$ cat src/rtl/alu_seq.sv
// alu_seq: registered ALU with valid/ready handshake, NZCV flags and illegal-op pulse.
// Optional macro ALU_MUL_EN builds the iterative shift-add multiplier (opcode 10).
module alu_seq #(
  parameter int unsigned WIDTH = 32,
  parameter int unsigned SHW   = $clog2(WIDTH)
) (
  input  logic             clk,
  input  logic             rst,
  input  logic             in_valid,
  output logic             in_ready,
  input  logic [WIDTH-1:0] a,
  input  logic [WIDTH-1:0] b,
  input  logic [3:0]       ALUOp,
  input  logic             set_flags,
  output logic [WIDTH-1:0] result,
  output logic [3:0]       flags,
  output logic             out_valid,
  output logic             err
);

  localparam int unsigned Msb = WIDTH - 1;

  localparam logic [3:0] OpAnd = 4'd0;
  localparam logic [3:0] OpOrr = 4'd1;
  localparam logic [3:0] OpAdd = 4'd2;
  localparam logic [3:0] OpSub = 4'd3;
  localparam logic [3:0] OpMov = 4'd4;
  localparam logic [3:0] OpEor = 4'd5;
  localparam logic [3:0] OpLsl = 4'd6;
  localparam logic [3:0] OpLsr = 4'd7;
  localparam logic [3:0] OpAsr = 4'd8;
  localparam logic [3:0] OpCmp = 4'd9;

  logic [WIDTH-1:0] result_q;
  logic [3:0]       flags_q;
  logic             out_valid_q;
  logic             err_q;

  logic             accept;
  logic             is_mul;
  logic             mul_done;
  logic [WIDTH-1:0] mul_res;
  logic             mul_sf;

  assign accept = in_valid && in_ready;

  // Single-cycle datapath; the extra bit carries the carry/borrow or the last bit shifted out.
  logic [WIDTH:0]   sum, diff, shl, shr, sar;
  logic [SHW-1:0]   shamt;
  logic [WIDTH-1:0] sc_res;
  logic             sc_n, sc_z, sc_c, sc_v;
  logic             sc_wr_res, sc_legal;

  assign shamt = b[SHW-1:0];
  assign sum   = {1'b0, a} + {1'b0, b};
  assign diff  = {1'b0, a} - {1'b0, b};
  assign shl   = {1'b0, a} << shamt;
  assign shr   = {a, 1'b0} >> shamt;
  assign sar   = $unsigned($signed({a, 1'b0}) >>> shamt);

  always_comb begin
    sc_res    = result_q;
    sc_c      = flags_q[1];
    sc_v      = flags_q[0];
    sc_wr_res = 1'b1;
    sc_legal  = 1'b1;
    case (ALUOp)
      OpAnd: sc_res = a & b;
      OpOrr: sc_res = a | b;
      OpEor: sc_res = a ^ b;
      OpMov: sc_res = b;
      OpAdd: begin
        sc_res = sum[WIDTH-1:0];
        sc_c   = sum[WIDTH];
        sc_v   = (a[Msb] == b[Msb]) && (sum[Msb] != a[Msb]);
      end
      OpSub, OpCmp: begin
        sc_res    = diff[WIDTH-1:0];
        sc_c      = ~diff[WIDTH];
        sc_v      = (a[Msb] != b[Msb]) && (diff[Msb] != a[Msb]);
        sc_wr_res = (ALUOp == OpSub);
      end
      OpLsl: begin
        sc_res = shl[WIDTH-1:0];
        if (shamt != '0) sc_c = shl[WIDTH];
      end
      OpLsr: begin
        sc_res = shr[WIDTH:1];
        if (shamt != '0) sc_c = shr[0];
      end
      OpAsr: begin
        sc_res = sar[WIDTH:1];
        if (shamt != '0) sc_c = sar[0];
      end
`ifdef ALU_MUL_EN
      4'd10: sc_wr_res = 1'b0;
`endif
      default: begin
        sc_legal  = 1'b0;
        sc_wr_res = 1'b0;
      end
    endcase
    sc_n = sc_res[Msb];
    sc_z = (sc_res == '0);
  end

`ifdef ALU_MUL_EN
  typedef enum logic [1:0] {StIdle, StMulRun, StMulDone} state_e;

  state_e           state_q, state_d;
  logic [SHW-1:0]   cnt_q;
  logic [WIDTH-1:0] acc_q, mcand_q, mplr_q;
  logic             mul_sf_q;

  assign is_mul = (ALUOp == 4'd10);

  always_ff @(posedge clk) begin
    if (rst) state_q <= StIdle;
    else     state_q <= state_d;
  end

  always_comb begin
    state_d = state_q;
    case (state_q)
      StIdle:    if (accept && is_mul) state_d = StMulRun;
      StMulRun:  if (cnt_q == SHW'(WIDTH - 1)) state_d = StMulDone;
      StMulDone: state_d = StIdle;
      default:   state_d = StIdle;
    endcase
  end

  always_comb begin
    in_ready = (state_q == StIdle);
    mul_done = (state_q == StMulDone);
  end

  // One shift-add step per cycle; acc holds the low WIDTH bits of the partial product.
  always_ff @(posedge clk) begin
    if (rst) begin
      cnt_q    <= '0;
      acc_q    <= '0;
      mcand_q  <= '0;
      mplr_q   <= '0;
      mul_sf_q <= 1'b0;
    end else if (accept && is_mul) begin
      cnt_q    <= '0;
      acc_q    <= '0;
      mcand_q  <= a;
      mplr_q   <= b;
      mul_sf_q <= set_flags;
    end else if (state_q == StMulRun) begin
      if (mplr_q[0]) acc_q <= acc_q + mcand_q;
      mcand_q <= mcand_q << 1;
      mplr_q  <= mplr_q >> 1;
      cnt_q   <= cnt_q + 1'b1;
    end
  end

  assign mul_res = acc_q;
  assign mul_sf  = mul_sf_q;
`else
  assign is_mul   = 1'b0;
  assign in_ready = 1'b1;
  assign mul_done = 1'b0;
  assign mul_res  = '0;
  assign mul_sf   = 1'b0;
`endif

  always_ff @(posedge clk) begin
    if (rst) begin
      result_q    <= '0;
      flags_q     <= 4'b0000;
      out_valid_q <= 1'b0;
      err_q       <= 1'b0;
    end else begin
      out_valid_q <= 1'b0;
      err_q       <= 1'b0;
      if (mul_done) begin
        out_valid_q <= 1'b1;
        result_q    <= mul_res;
        if (mul_sf) flags_q <= {mul_res[Msb], mul_res == '0, flags_q[1:0]};
      end else if (accept && !is_mul) begin
        out_valid_q <= 1'b1;
        err_q       <= ~sc_legal;
        if (sc_wr_res) result_q <= sc_res;
        if (set_flags && sc_legal) flags_q <= {sc_n, sc_z, sc_c, sc_v};
      end
    end
  end

  assign result    = result_q;
  assign flags     = flags_q;
  assign out_valid = out_valid_q;
  assign err       = err_q;

endmodule
$ cat config.mk
export PLATFORM = asap7
export DESIGN_NAME = alu_seq
export DESIGN_NICKNAME = d
export VERILOG_FILES = /design/src/rtl/alu_seq.sv
export SDC_FILE = /design/constraint.sdc
export NUM_CORES = 1
export LEC_CHECK = 0
export BUFFER_PORTS_ARGS = -buffer_cell BUFx4_ASAP7_75t_R
export CAP_MARGIN = 20
export CORE_AREA = 1 1 20.5 18.8
export CORNER = WC
export DETAILED_ROUTE_END_ITERATION = 8
export DIE_AREA = 0 0 21.5 19.8
export PLACE_DENSITY = 0.91
export SYNTH_ARGS = -nofsm -noshare
export SYNTH_HDL_FRONTEND = slang
export SYNTH_SLANG_ARGS = --single-unit
export TNS_END_PERCENT = 30
$ cat constraint.sdc
# times in ps, capacitances in fF
create_clock -name clk -period 790 [get_ports clk]
set_input_delay 0 -clock clk [delete_from_list [all_inputs] [get_ports clk]]
set_output_delay 0 -clock clk [all_outputs]
set_load 0.5 [all_outputs]
# Word level (Yosys, flattened, before mapping)
# Index checks and enable logic that the tools add are counted.
# word_totals
ff_bits,38
out_inout_bits,39
in_bits,72
wordCells,58
# op_classes
add_sub_neg,2
n_eq_ne,16
bitwise,6
n_reduce_logical,16
muxes,9
shift,3
# ops
operator,count
case mux 32 bit (9 select lines),1
adder 32 x 32 -> 33 bit,1
<< shifter 32 x 5 -> 33 bit,1
right shift 33 x 5 -> 33 bit,1
>>> shifter 33 x 5 -> 33 bit,1
subtractor 32 x 32 -> 33 bit,1
bitwise AND 32 bit,1
zero test 32 bit,1
bitwise OR 32 bit,1
bitwise XOR 32 bit,1
== test 4 x 3 -> 1 bit (second input constant),4
nonzero test 5 bit,2
OR reduction 10 bit,1
== test 4 x 2 -> 1 bit (second input constant),2
== test 4 bit (second input constant),2
OR reduction 8 bit,1
!= test 2 bit (second input constant),3
AND reduction 6 bit,1
2-to-1 mux 1 bit,5
case mux 1 bit (5 select lines),1
== test 4 x 1 -> 1 bit (second input constant),1
zero test 4 bit,1
case mux 1 bit (2 select lines),2
AND reduction 2 bit,2
other kinds (7),14

# Longest topological paths before layout
# Gate-level depths: netlist of the first run.
# depth
word_depth,5
mapped_depth,19
depth_no_buf,15

# Worst setup path before layout of the first run
# OpenSTA, ideal clock, no wires.
# synth_path
path_type,input to register
from,input port b[10]
to,"register flags_q[2], in the netlist flags[2]"
t_arrival_ps,792.5
required_ps,761.4
path_stages,17
path_buffers,2
setup_ps,28.6
slack_ps,-31.1
cell_sequence,BUFx2 > XOR2x2 > AND4x1 > AND5x1 > AO221x1 > AND4x1 > OA22x2 > AND4x1 > OR2x2 > BUFx2 > FAx1 > OAI22x1 > OR4x1 > AO221x1 > AOI221x1 > AND5x1 > AO31x2
# synth_between
elab_chain_cells,3
elab_cells_between_ends,7
cone_classes,add/sub: 2; mux: 1; bitwise: 3; reduce/logical: 1
# synth_rtl
element,line,source
start: declaration,12,"input logic [WIDTH-1:0] b,"
subtractor 32 x 32 -> 33 bit (tied with other cells),56,"assign diff = {1'b0, a} - {1'b0, b};"
case mux 32 bit (9 select lines) *,67,case (ALUOp)
zero test 32 bit *,104,sc_z = (sc_res == '0);
end signal: assignment,181,"if (mul_sf) flags_q <= {mul_res[Msb], mul_res == '0, flags_q[1:0]};"
end signal: assignment,186,"if (set_flags && sc_legal) flags_q <= {sc_n, sc_z, sc_c, sc_v};"
end: declaration,35,logic [3:0] flags_q;
# Every way passes the cells marked *; elsewhere a longest branch is shown, timed or not.
# A chain may end at the register's enable or synchronous reset.

# Worst setup path after layout of the first run
# layout_path
from,input port b[10]
to,"register result_q[31], in the netlist result[31]"
# layout_between
elab_chain_cells,2
elab_cells_between_ends,3
cone_classes,add/sub: 2; mux: 1
# layout_rtl
element,line,source
subtractor 32 x 32 -> 33 bit or adder 32 x 32 -> 33 bit (tied branches),"56, 55",
case mux 32 bit (9 select lines) *,67,
end signal: assignment,180,result_q <= mul_res;
end signal: assignment,185,if (sc_wr_res) result_q <= sc_res;
end: declaration,34,logic [WIDTH-1:0] result_q;
# Marks and branches as above.

==> results of run 1 <==
[flip-flops by register name (all words and copies together) (netlist names)]
name       cells
err            1
flags          4
out_valid      1
result        32
[cell usage in the layout (no fill, tap or decap), drive strengths merged, types with 17 or more instances in the layout]
cell      n
MAJ      46
OR4      26
AOI211   17
AND2    124
AND3     67
AO32     38
BUF     229
OR2      46
AO221    50
AO21    178
OA211   142
DFFHQN   38
XNOR2    42
AO22     34
OA21    121
NOR2     55
OR3      74
NAND2   153
AOI21    47
AND4     31
XOR2     26
INV     150
OAI21    42
[where the power goes]
group	internal [mW]	total [mW]	leakage [nW]	switching (mW)
registers	0.0492	0.0513	104	0.00193
clock network	0.0109	0.0244	10.1	0.0135
logic	0.119	0.259	2180	0.137
total	0.179	0.335	2290	0.153
[worst max-delay path, cell delays in order]
cell and delay (ps):
BUFx4 36, XOR2x2 52, AND4x1 54, AND5x1 58
AO221x1 67, AND4x1 60, OA22x2 44, AND4x1 53
OR2x2 39, FAx1 66, OAI22x1 28, OR4x1 58
AO221x1 50, AOI221x1 32, BUFx2 46, NAND2x1 14
OA211x2 57
[cell families after synthesis]
group,count (synthesis)
adders and majority gates,49
xor gates and xnor gates,68
DFF,38
buffers and inverters,344
AOI/OAI and AO/OA,753
and+or+nand+nor,597
other,1
[how the worst max path moves through the flow]
stage                from    endpoint  slack (ps)  cells past startpoint
floorplan           b[10]    flags[2]           3                     17
global placement     a[9]    flags[2]         -10                     16
detailed placement  b[10]    flags[2]         -29                     16
CTS                 b[10]    flags[2]          59                     16
global route        b[10]  result[31]          43                     17
finish              b[10]  result[31]          45                     17
[layer usage]
layer,vias up,global-route usage (%)
M1,6854,-
M2,9922,37.14
M3,2879,33.60
M4,514,9.623
M5,65,4.653
M6,10,0.1193
M7,-,0.1869
[per-stage QoR]
stage / hold WS, ps / cell area [sq um] / setup TNS (ps) / total power [mW] / cells
after floorplan: 12.13 / 193.2 / 0 / 0.2577 / 1850
after global placement: 38.48 / 202.2 / -16.75 / 0.2993 / 2004
after detailed placement: 40.25 / 202.2 / -53.66 / 0.3029 / 2004
after CTS: 2.915 / 203.2 / 0 / 0.3262 / 2015
after global routing: 1.811 / 203.2 / 0 / 0.3395 / 2015
final: 3.985 / 203.2 / 0 / 0.3345 / 2015
[cell type report]
| cell class | count | area [sq um] | share of cell area, % |
|---|---|---|---|
| clock buffer | 7 | 0.6561 | 0.3229 |
| inverter | 150 | 6.619 | 3.258 |
| multi-input combinational | 1467 | 160.6 | 79.07 |
| sequential | 38 | 11.08 | 5.454 |
| tap | 130 | 3.791 | 1.866 |
| tie | 1 | 0.04374 | 0.02153 |
| timing repair buffer | 222 | 20.34 | 10.01 |
==> impl_metrics.csv, run 1 <==
group,metric,value,unit
outcome,status,"complete, no violations",
synthesis,synth_compound_area_share,46.14,%
drt,drt_iter0_markers,1026,
sta,worst_slew_pin_slew,260.5,ps
synthesis,yosysWarnings,1,
worst_setup_path,r2r_setup_slack,144,ps
synthesis,synthXorXnorAreaFrac,5.652,%
sta,skew,3.318,ps
synthesis,synth_fa_ha_area_share,3.445,%
grt,grt_pass1_wl,9371,um
grt,grt_overflow,0,
sta,final_max_slew_viol_count,0,
synthesis,synth_top_area_share,8.583,%
sta,fmax,1342,MHz
drt,wl_m3,2850,um
sta,slew_headroom,18.60,%
placed_design,port_buffers,109,
clocking,clock_path_buffers,2,
min_path,hp-class,"input pin to register",
worst_setup_path,start_kind,"input pin",
drt,avgRoutedWirePerCell,3.208,um
worst_setup_path,r2r.worst_path.cells,11,
synthesis,synthesis.nets,1925,
die,die_y,19.80,um
synthesis,ys.flop_type,"DFFHQNx1",
clocking,cts_setup_buffers,0,
sta,period_minus_slack,745.1,ps
synthesis,synthDistinctLibCells,45,
synthesis,yosysTopAreaCell,"OA211x2",
synthesis,synthTopCellsByArea,"OA211x2 8.6%, AO21x1 8.1%, NAND2x1 6.9%",
layout,area_growth,5.289,%
placed_design,dp_slack,-29.16,ps
drt,drtPass1Iterations,5,
pwr,ir_drop,853.6,uV
die,ios,111,
clocking,clock_latency,79,ps
die,rows,65,
pwr,power.static_leakage,2295,nW
layout,finalNetCount,1960,
sta,finalCritPeriodShare,94.32,%
sta,rsz0062_at_grt,"false",
die,dieWidth,21.50,um
layout,fill_cells,1566,
drt,drc,0,
grt,grt_max_degree,55,
worst_setup_path,required,865,ps
drt,vias_per_cell,10.05,
synthesis,synth_comb_area_leader,"compound AO/OA/AOI/OAI gates",
worst_setup_path,cp.arrival,820,ps
placed_design,hpwl,5287,um
synthesis,synth.avg_cell_area,0.1043,sq um
clocking,cts_buffers,5,
grt,grt_pass1_vias,17120,
placed_design,gp_congestion,0.7388,
job,maxCapViolCount,0,
min_path,hold-path-endpoint,"flags[2]",
synthesis,synthSimpleGateAreaFrac,28.02,%
worst_setup_path,r2r-start,"result[4]",
clocking,cts_sinks,38,
clocking,clk_root_buffer_cell,"BUFx4",
synthesis,ys_ff_latch,38,
worst_setup_path,crit_fanout,3,
die,core_area,341.2,sq um
drt,ant_nets,0,
synthesis,async_reset_ff_share,0,%
pwr,power_density,1646,nW/um^2
clocking,htree_levels,2,
min_path,hold_path_depth,5,
worst_setup_path,cp-end-kind,"register",
layout,fin_util,59.55,%
drt,vias,20240,
synthesis,syn_inst,1850,
clocking,postCtsHoldBufs,4,
die,design.die.area,425.7,sq um
sta,setup_ws,44.89,ps
sta,hold_viol,0,
worst_setup_path,r2r-end,"flags[2]",
synthesis,yosysSeqAreaShare,5.742,%
drt,routed_wirelength,6465,um
drt,drt-m2-wl,1591,um
clocking,ctsResizeCount,0,
synthesis,yosys-top-cells-count,"180 x BUFx2, 178 x AO21x1, 153 x NAND2x1",
sta,setup_viol,0,
worst_setup_path,critical_path_class,"input pin to register",
die,start_util,56.56,%
drt,wl_m4,1603,um
min_path,min_from,"rst",
drt,highest_layer,"M7",
grt,grtUsageTotal,17.44,%
synthesis,netlist_area,193.0,sq um
layout,layout-drive-gt1-share,43.87,%
layout,num_antenna_cells,0,
clocking,cts_tree,"built",
clocking,cts.clk_slew.worst_paths,32,ps
synthesis,synth_most_common_cell,"BUFx2",
Power figures use the tool's default switching activity.
==> run 2: changes to the inputs <==
Settings changed: ABC_AREA set to 1, CORE_AREA 1 1 20.5 18.8 to 1 1 21.8 20, DIE_AREA 0 0 21.5 19.8 to 0 0 22.8 21.
==> run 2 against run 1 <==
Against the previous run: utilization is 0.70 points lower; via count hardly changed; routed wire length is 1.6% higher; critical path depth is 4 higher; synthesized area is 14% higher.
==> impl_metrics.csv, run 2 <==
group,metric,value,unit
sta,hold_viol,0,
synthesis,ys_ff_latch,38,
sta,slew_headroom,15.90,%
grt,grt_overflow,0,
synthesis,yosys-top-cells-count,"302 x NAND2x1, 294 x INVx1, 279 x AOI21x1",
pwr,ir_drop,946.4,uV
grt,grtUsageTotal,16.21,%
worst_setup_path,crit_fanout,6,
worst_setup_path,slowest_stage,"FAx1",
synthesis,yosysWarnings,1,
outcome,status,"complete, no violations",
worst_setup_path,required,853,ps
layout,fin_util,58.85,%
min_path,min_from,"rst",
pwr,switchingPower,0.1903,mW
die,design.die.area,478.8,sq um
synthesis,synth.avg_cell_area,0.09927,sq um
job,maxCapViolCount,0,
die,die_y,21,um
synthesis,netlist_area,219.7,sq um
pwr,p_int,0.1752,mW
sta,finalCritPeriodShare,87.27,%
clocking,cts_tree,"built",
drt,vias,20230,
layout,area_growth,4.991,%
pwr,power.static_leakage,2570,nW
clocking,cts.clk_slew.worst_paths,39,ps
sta,final_max_slew_viol_count,0,
sta,skew,4.907,ps
layout,finalNetCount,2343,
worst_setup_path,path_buf_inv,3,
die,ios,111,
clocking,clk_root_buffer_cell,"BUFx4",
clocking,clock_latency,85,ps
drt,drtPass1Iterations,6,
synthesis,ys.flop_type,"DFFHQNx1",
synthesis,synthDistinctLibCells,47,
die,rows,70,
pwr,combPwrFrac,74.8,%
worst_setup_path,r2r-start,"result[27]",
drt,drt_iter0_markers,542,
clocking,htree_levels,2,
synthesis,yosysSeqAreaShare,5.044,%
sta,setup_viol,0,
drt,routed_wirelength,6568,um
pwr,power_frac_clock,11.3,%
worst_setup_path,cp.arrival,753,ps
clocking,clock_path_buffers,2,
drt,drc,0,
drt,avgRoutedWirePerCell,2.726,um
synthesis,yosysTopAreaCell,"AOI21x1",
placed_design,hpwl,5673,um
sta,fmax,1451,MHz
layout,largest_register_ffs,32,
grt,grt_max_degree,59,
worst_setup_path,critical_path_class,"input pin to register",
clocking,cts_setup_buffers,0,
pwr,switching_share,51.71,%
clocking,ctsResizeCount,0,
sta,tns,0,ps
worst_setup_path,crit_chain,"BUFx4, XNOR2x2, INVx1, NAND2x2, OR2x2, AOI21x1, OAI21x1, OR3x1, NAND2x1, AOI21x1, INVx2, FAx1, OAI22x1, OR3x1, OR2x2, AO221x1, AOI21x1, NAND3x1, NOR2x1, NAND3x1, AOI21x1",
synthesis,synth_most_common_cell,"NAND2x1",
worst_setup_path,cpMostUsedCell,"AOI21x1",
clocking,postCtsHoldBufs,7,
sta,period_minus_slack,689.4,ps
layout,layout_commonest_cell,"NAND2x1",
layout,layout-drive-gt1-share,24.02,%
synthesis,async_reset_ff_share,0,%
layout,num_antenna_cells,0,
die,core_area,391.9,sq um
worst_setup_path,cp-end-kind,"register",
pwr,power_density,1596,nW/um^2
min_path,hp-class,"input pin to register",
drt,vias_per_cell,8.398,
worst_setup_path,cp_top_family,"simple AND/OR/NAND/NOR gates",
grt,grt_pass1_wl,9785,um
clocking,cts_sinks,38,
synthesis,synthesis.nets,2288,
pwr,seq_power_share,13.9,%
worst_setup_path,startpoint,"a[10]",
sta,rsz0062_at_grt,"false",
die,start_util,56.06,%
synthesis,syn_inst,2213,
layout,layout_common_cells,"302 x NAND2x1, 291 x INVx1, 279 x AOI21x1",
clocking,cts_buffers,5,
placed_design,port_buffers,109,
drt,ant_nets,0,
worst_setup_path,max_stage_delay,74,ps
placed_design,gp_congestion,0.7283,
worst_setup_path,start_kind,"input pin",
sta,worst_slew_pin_slew,269.1,ps
grt,grt_pass1_vias,18130,
die,dieWidth,22.80,um
synthesis,synthTopCellsByArea,"AOI21x1 15%, OAI21x1 14%, NAND2x1 12%",
synthesis,synth_top_area_share,14.81,%
## run 2: changes by cell type in the layout (fill, tap and decap cells not counted), moves of 137 or more
cell | previous run | this run
AOI21x1 | 47 | 279
OAI21x1 | 42 | 261
NOR2x1 | 55 | 258
NAND2x1 | 153 | 302
INVx1 | 147 | 291
OA211x2 | 142 | 5
## run 2: worst paths after layout
| check | to | slack, ps | depth (start not counted) |
|---|---|---|---|
| worst max-delay path | flags[2] | 101 | 21 |
| worst min-delay path | result[31] | 0.3 | 4 |
| worst max register to register | flags[2] | 289 | 15 |
| worst min register to register | result[28] | 87 | 1 |
## run 2: power groups by stage
stage               Sequential, mW  Combinational [mW]  Clock [mW]
detailed placement          0.0528               0.269           0
global route                0.0512               0.284      0.0426
CTS                         0.0510               0.270      0.0414
finish                      0.0510               0.275      0.0416
floorplan                   0.0524               0.224           0
global placement            0.0527               0.265           0
## run 2: cells by family after synthesis
group	count (synthesis)	synth area share (%)
and+or+nand+nor	839	36.34
xor gates and xnor gates	54	3.955
AOI/OAI and AO/OA	831	42.65
DFF	38	5.044
adders and majority gates	9	0.6371
buffers and inverters	441	11.36
other	1	0.01991
## run 2: layout make-up
cell class	instances	area (sq um)
inverters	317	14.41
clock buffers	8	1.268
flip-flops and latches	38	11.08
multi-input cells	1733	183.6
repair buffers	172	16.15
fillers	1818	161.3
tie cells	1	0.04374
well taps	140	4.082
## run 2: tightest hold or removal path, stage by stage
cell and delay, ps:
BUFx2 19, BUFx4 47, AO21x1 31, AOI21x1 12
## run 2: metal layers
layer  GRT usage, %  routed length, um
M3            32.36               3054
M5            4.781                328
M2            34.38               1807
M4            7.447               1343
M6                0                 33
M7                0                  0
## run 2: metrics by stage
stage	setup slack, ps	instance area (sq um)	instances	power (mW)	hold slack (ps)
finish	100.6	230.7	2409	0.3681	0.2608
global route	90.26	230.7	2409	0.3777	4.424
CTS	114.2	230.7	2409	0.3628	1.653
detailed placement	23.24	228.9	2394	0.3220	53.41
global placement	38.32	228.9	2394	0.3180	52.71
floorplan	42.74	219.7	2213	0.2766	12.38
==> run 3: changes to the inputs <==
Settings changed: CORE_AREA 1 1 21.8 20 to 2.5 2.5 23.3 21.5, DIE_AREA 0 0 22.8 21 to 0 0 25.8 24, REMOVE_ABC_BUFFERS set to 1.
==> run 3 against run 2 <==
Against the previous run: power down 2.2%; combinational power about the same; clock skew about the same; non-clock buffer count up 3; cell count unchanged; critical path type unchanged; highest routed layer unchanged.
==> impl_metrics.csv, run 3 (synthesized netlist as in run 2, its figures left out) <==
group,metric,value,unit
grt,grt_max_degree,40,
sta,worst_slew_pin_slew,293.8,ps
grt,grt_pass1_vias,18110,
sta,final_max_slew_viol_count,0,
clocking,cts_buffers,5,
worst_setup_path,start_kind,"input pin",
layout,area_growth,4.958,%
die,ios,111,
clocking,clock_path_buffers,2,
placed_design,dp_slack,8.191,ps
sta,rsz0062_at_grt,"false",
placed_design,hpwl,5888,um
worst_setup_path,crit_fanout,6,
sta,slew_headroom,8.176,%
layout,num_antenna_cells,0,
clocking,clk_root_buffer_cell,"BUFx4",
pwr,p_total,0.3599,mW
sta,finalCritPeriodShare,89.33,%
layout,layout_common_cells,"302 x NAND2x1, 291 x INVx1, 279 x AOI21x1",
die,core_area,386.3,sq um
worst_setup_path,cp-end-kind,"register",
clocking,cts_tree,"built",
worst_setup_path,critical_path_class,"input pin to register",
drt,vias,20140,
clocking,ctsResizeCount,0,
clocking,cts_sinks,38,
sta,fmax,1417,MHz
grt,grt_overflow,0,
layout,largest_register_ffs,32,
sta,setup_viol,0,
placed_design,dpl.cell_count,2396,
sta,setup_ws,84.27,ps
job,maxCapViolCount,0,
min_path,hp-class,"input pin to register",
placed_design,gp_congestion,0.7284,
drt,drc,0,
grt,grt_pass1_wl,10050,um
die,start_util,56.87,%
worst_setup_path,cp.arrival,769,ps
drt,drt_iter0_markers,540,
drt,vias_per_cell,8.358,
placed_design,port_buffers,109,
sta,skew,4.919,ps
layout,layout_commonest_cell,"NAND2x1",
drt,drtPass1Iterations,5,
clocking,cts.clk_slew.worst_paths,39,ps
die,dieWidth,25.80,um
layout,fill_cells,1841,
pwr,ir_drop,760.4,uV
layout,finalNetCount,2346,
sta,hold_viol,0,
drt,ant_nets,0,
worst_setup_path,required,854,ps
grt,grtUsageTotal,12.65,%
placed_design,post_dp_cell_area,229.2,sq um
drt,avgRoutedWirePerCell,2.807,um
die,rows,69,
outcome,status,"complete, no violations",
layout,fin_area,230.6,sq um
layout,fin_util,59.69,%
clocking,htree_levels,2,
pwr,power_density,1561,nW/um^2
sta,period_minus_slack,705.7,ps
drt,routed_wirelength,6761,um
die,design.die.area,619.2,sq um
layout,fin_cells,2409,
pwr,power.static_leakage,2568,nW
die,die_y,24,um
layout,layout-drive-gt1-share,24.09,%
clocking,clock_latency,84,ps
==> run 3: cell types whose count changed in the layout (fill, tap and decap cells not counted) <==
cell and change:
BUFx6f +2, BUFx3 -5, BUFx4f -1, BUFx5 +1
BUFx2 +5, BUFx24 -1, BUFx10 +1
==> run 3: per-layer routing <==
metal	wire, um	vias to the layer above	track usage, %	share of wire, %
M6	22	0	0	0.33
M3	3176	2058	25.28	47
M5	417	12	4.675	6.2
M1	-	7338	-	-
M2	1857	10440	26.35	27
M4	1286	289	5.119	19
M7	0	-	0	0
==> run 3: final timing paths <==
check        startpoint    endpoint  slack (ps)  depth (start not counted)
max               a[10]    flags[2]          84                         21
min                 rst  result[25]           4                          4
max reg2reg  result[27]    flags[2]         295                         15
min reg2reg  result[28]  result[28]          91                          1
==> run 3: per-stage QoR <==
step                hold slack, ps  TNS, ps
floorplan                   -8.678   -222.7
global placement             53.69        0
detailed placement           53.91        0
CTS                          2.901        0
global route                 3.577        0
finish                       3.521        0
==> run 3: worst max-delay path, stage by stage <==
cell	delay [ps]
BUFx4	39
XNOR2x2	60
INVx1	31
NAND2x2	25
OR2x2	40
AOI21x1	29
OAI21x1	27
OR3x1	48
NAND2x1	34
AOI21x1	31
INVx2	22
FAx1	74
OAI22x1	29
OR3x1	52
OR2x2	36
AO221x1	52
AOI21x1	48
NAND3x1	27
NOR2x1	22
NAND3x1	19
AOI21x1	18
==> run 3: cell type report <==
class,instances,area (sq um),area share (%)
Clock buffer,7,0.9185,0.3984
Inverter,317,14.41,6.247
Timing Repair Buffer,175,16.49,7.151
Tap cell,138,4.024,1.745
Tie cell,1,0.04374,0.01897
Sequential cell,38,11.08,4.806
Multi-Input combinational cell,1733,183.6,79.63
==> run 3: what timing repair did <==
action | 4_1_cts | 5_1_grt
setup buffers | 0 | 0
hold buffers | 6 | 0
endpoints found under the hold margin | 20 | 0
endpoints found under the setup margin | 0 | 0
==> run 3: where the power goes <==
part           switching, mW  internal [mW]  total, mW  leakage, nW
Clock                 0.0162         0.0173     0.0335         16.7
Combinational          0.172          0.101      0.275         2450
Sequential           0.00188         0.0490     0.0510          103
Total                  0.190          0.168      0.360         2570
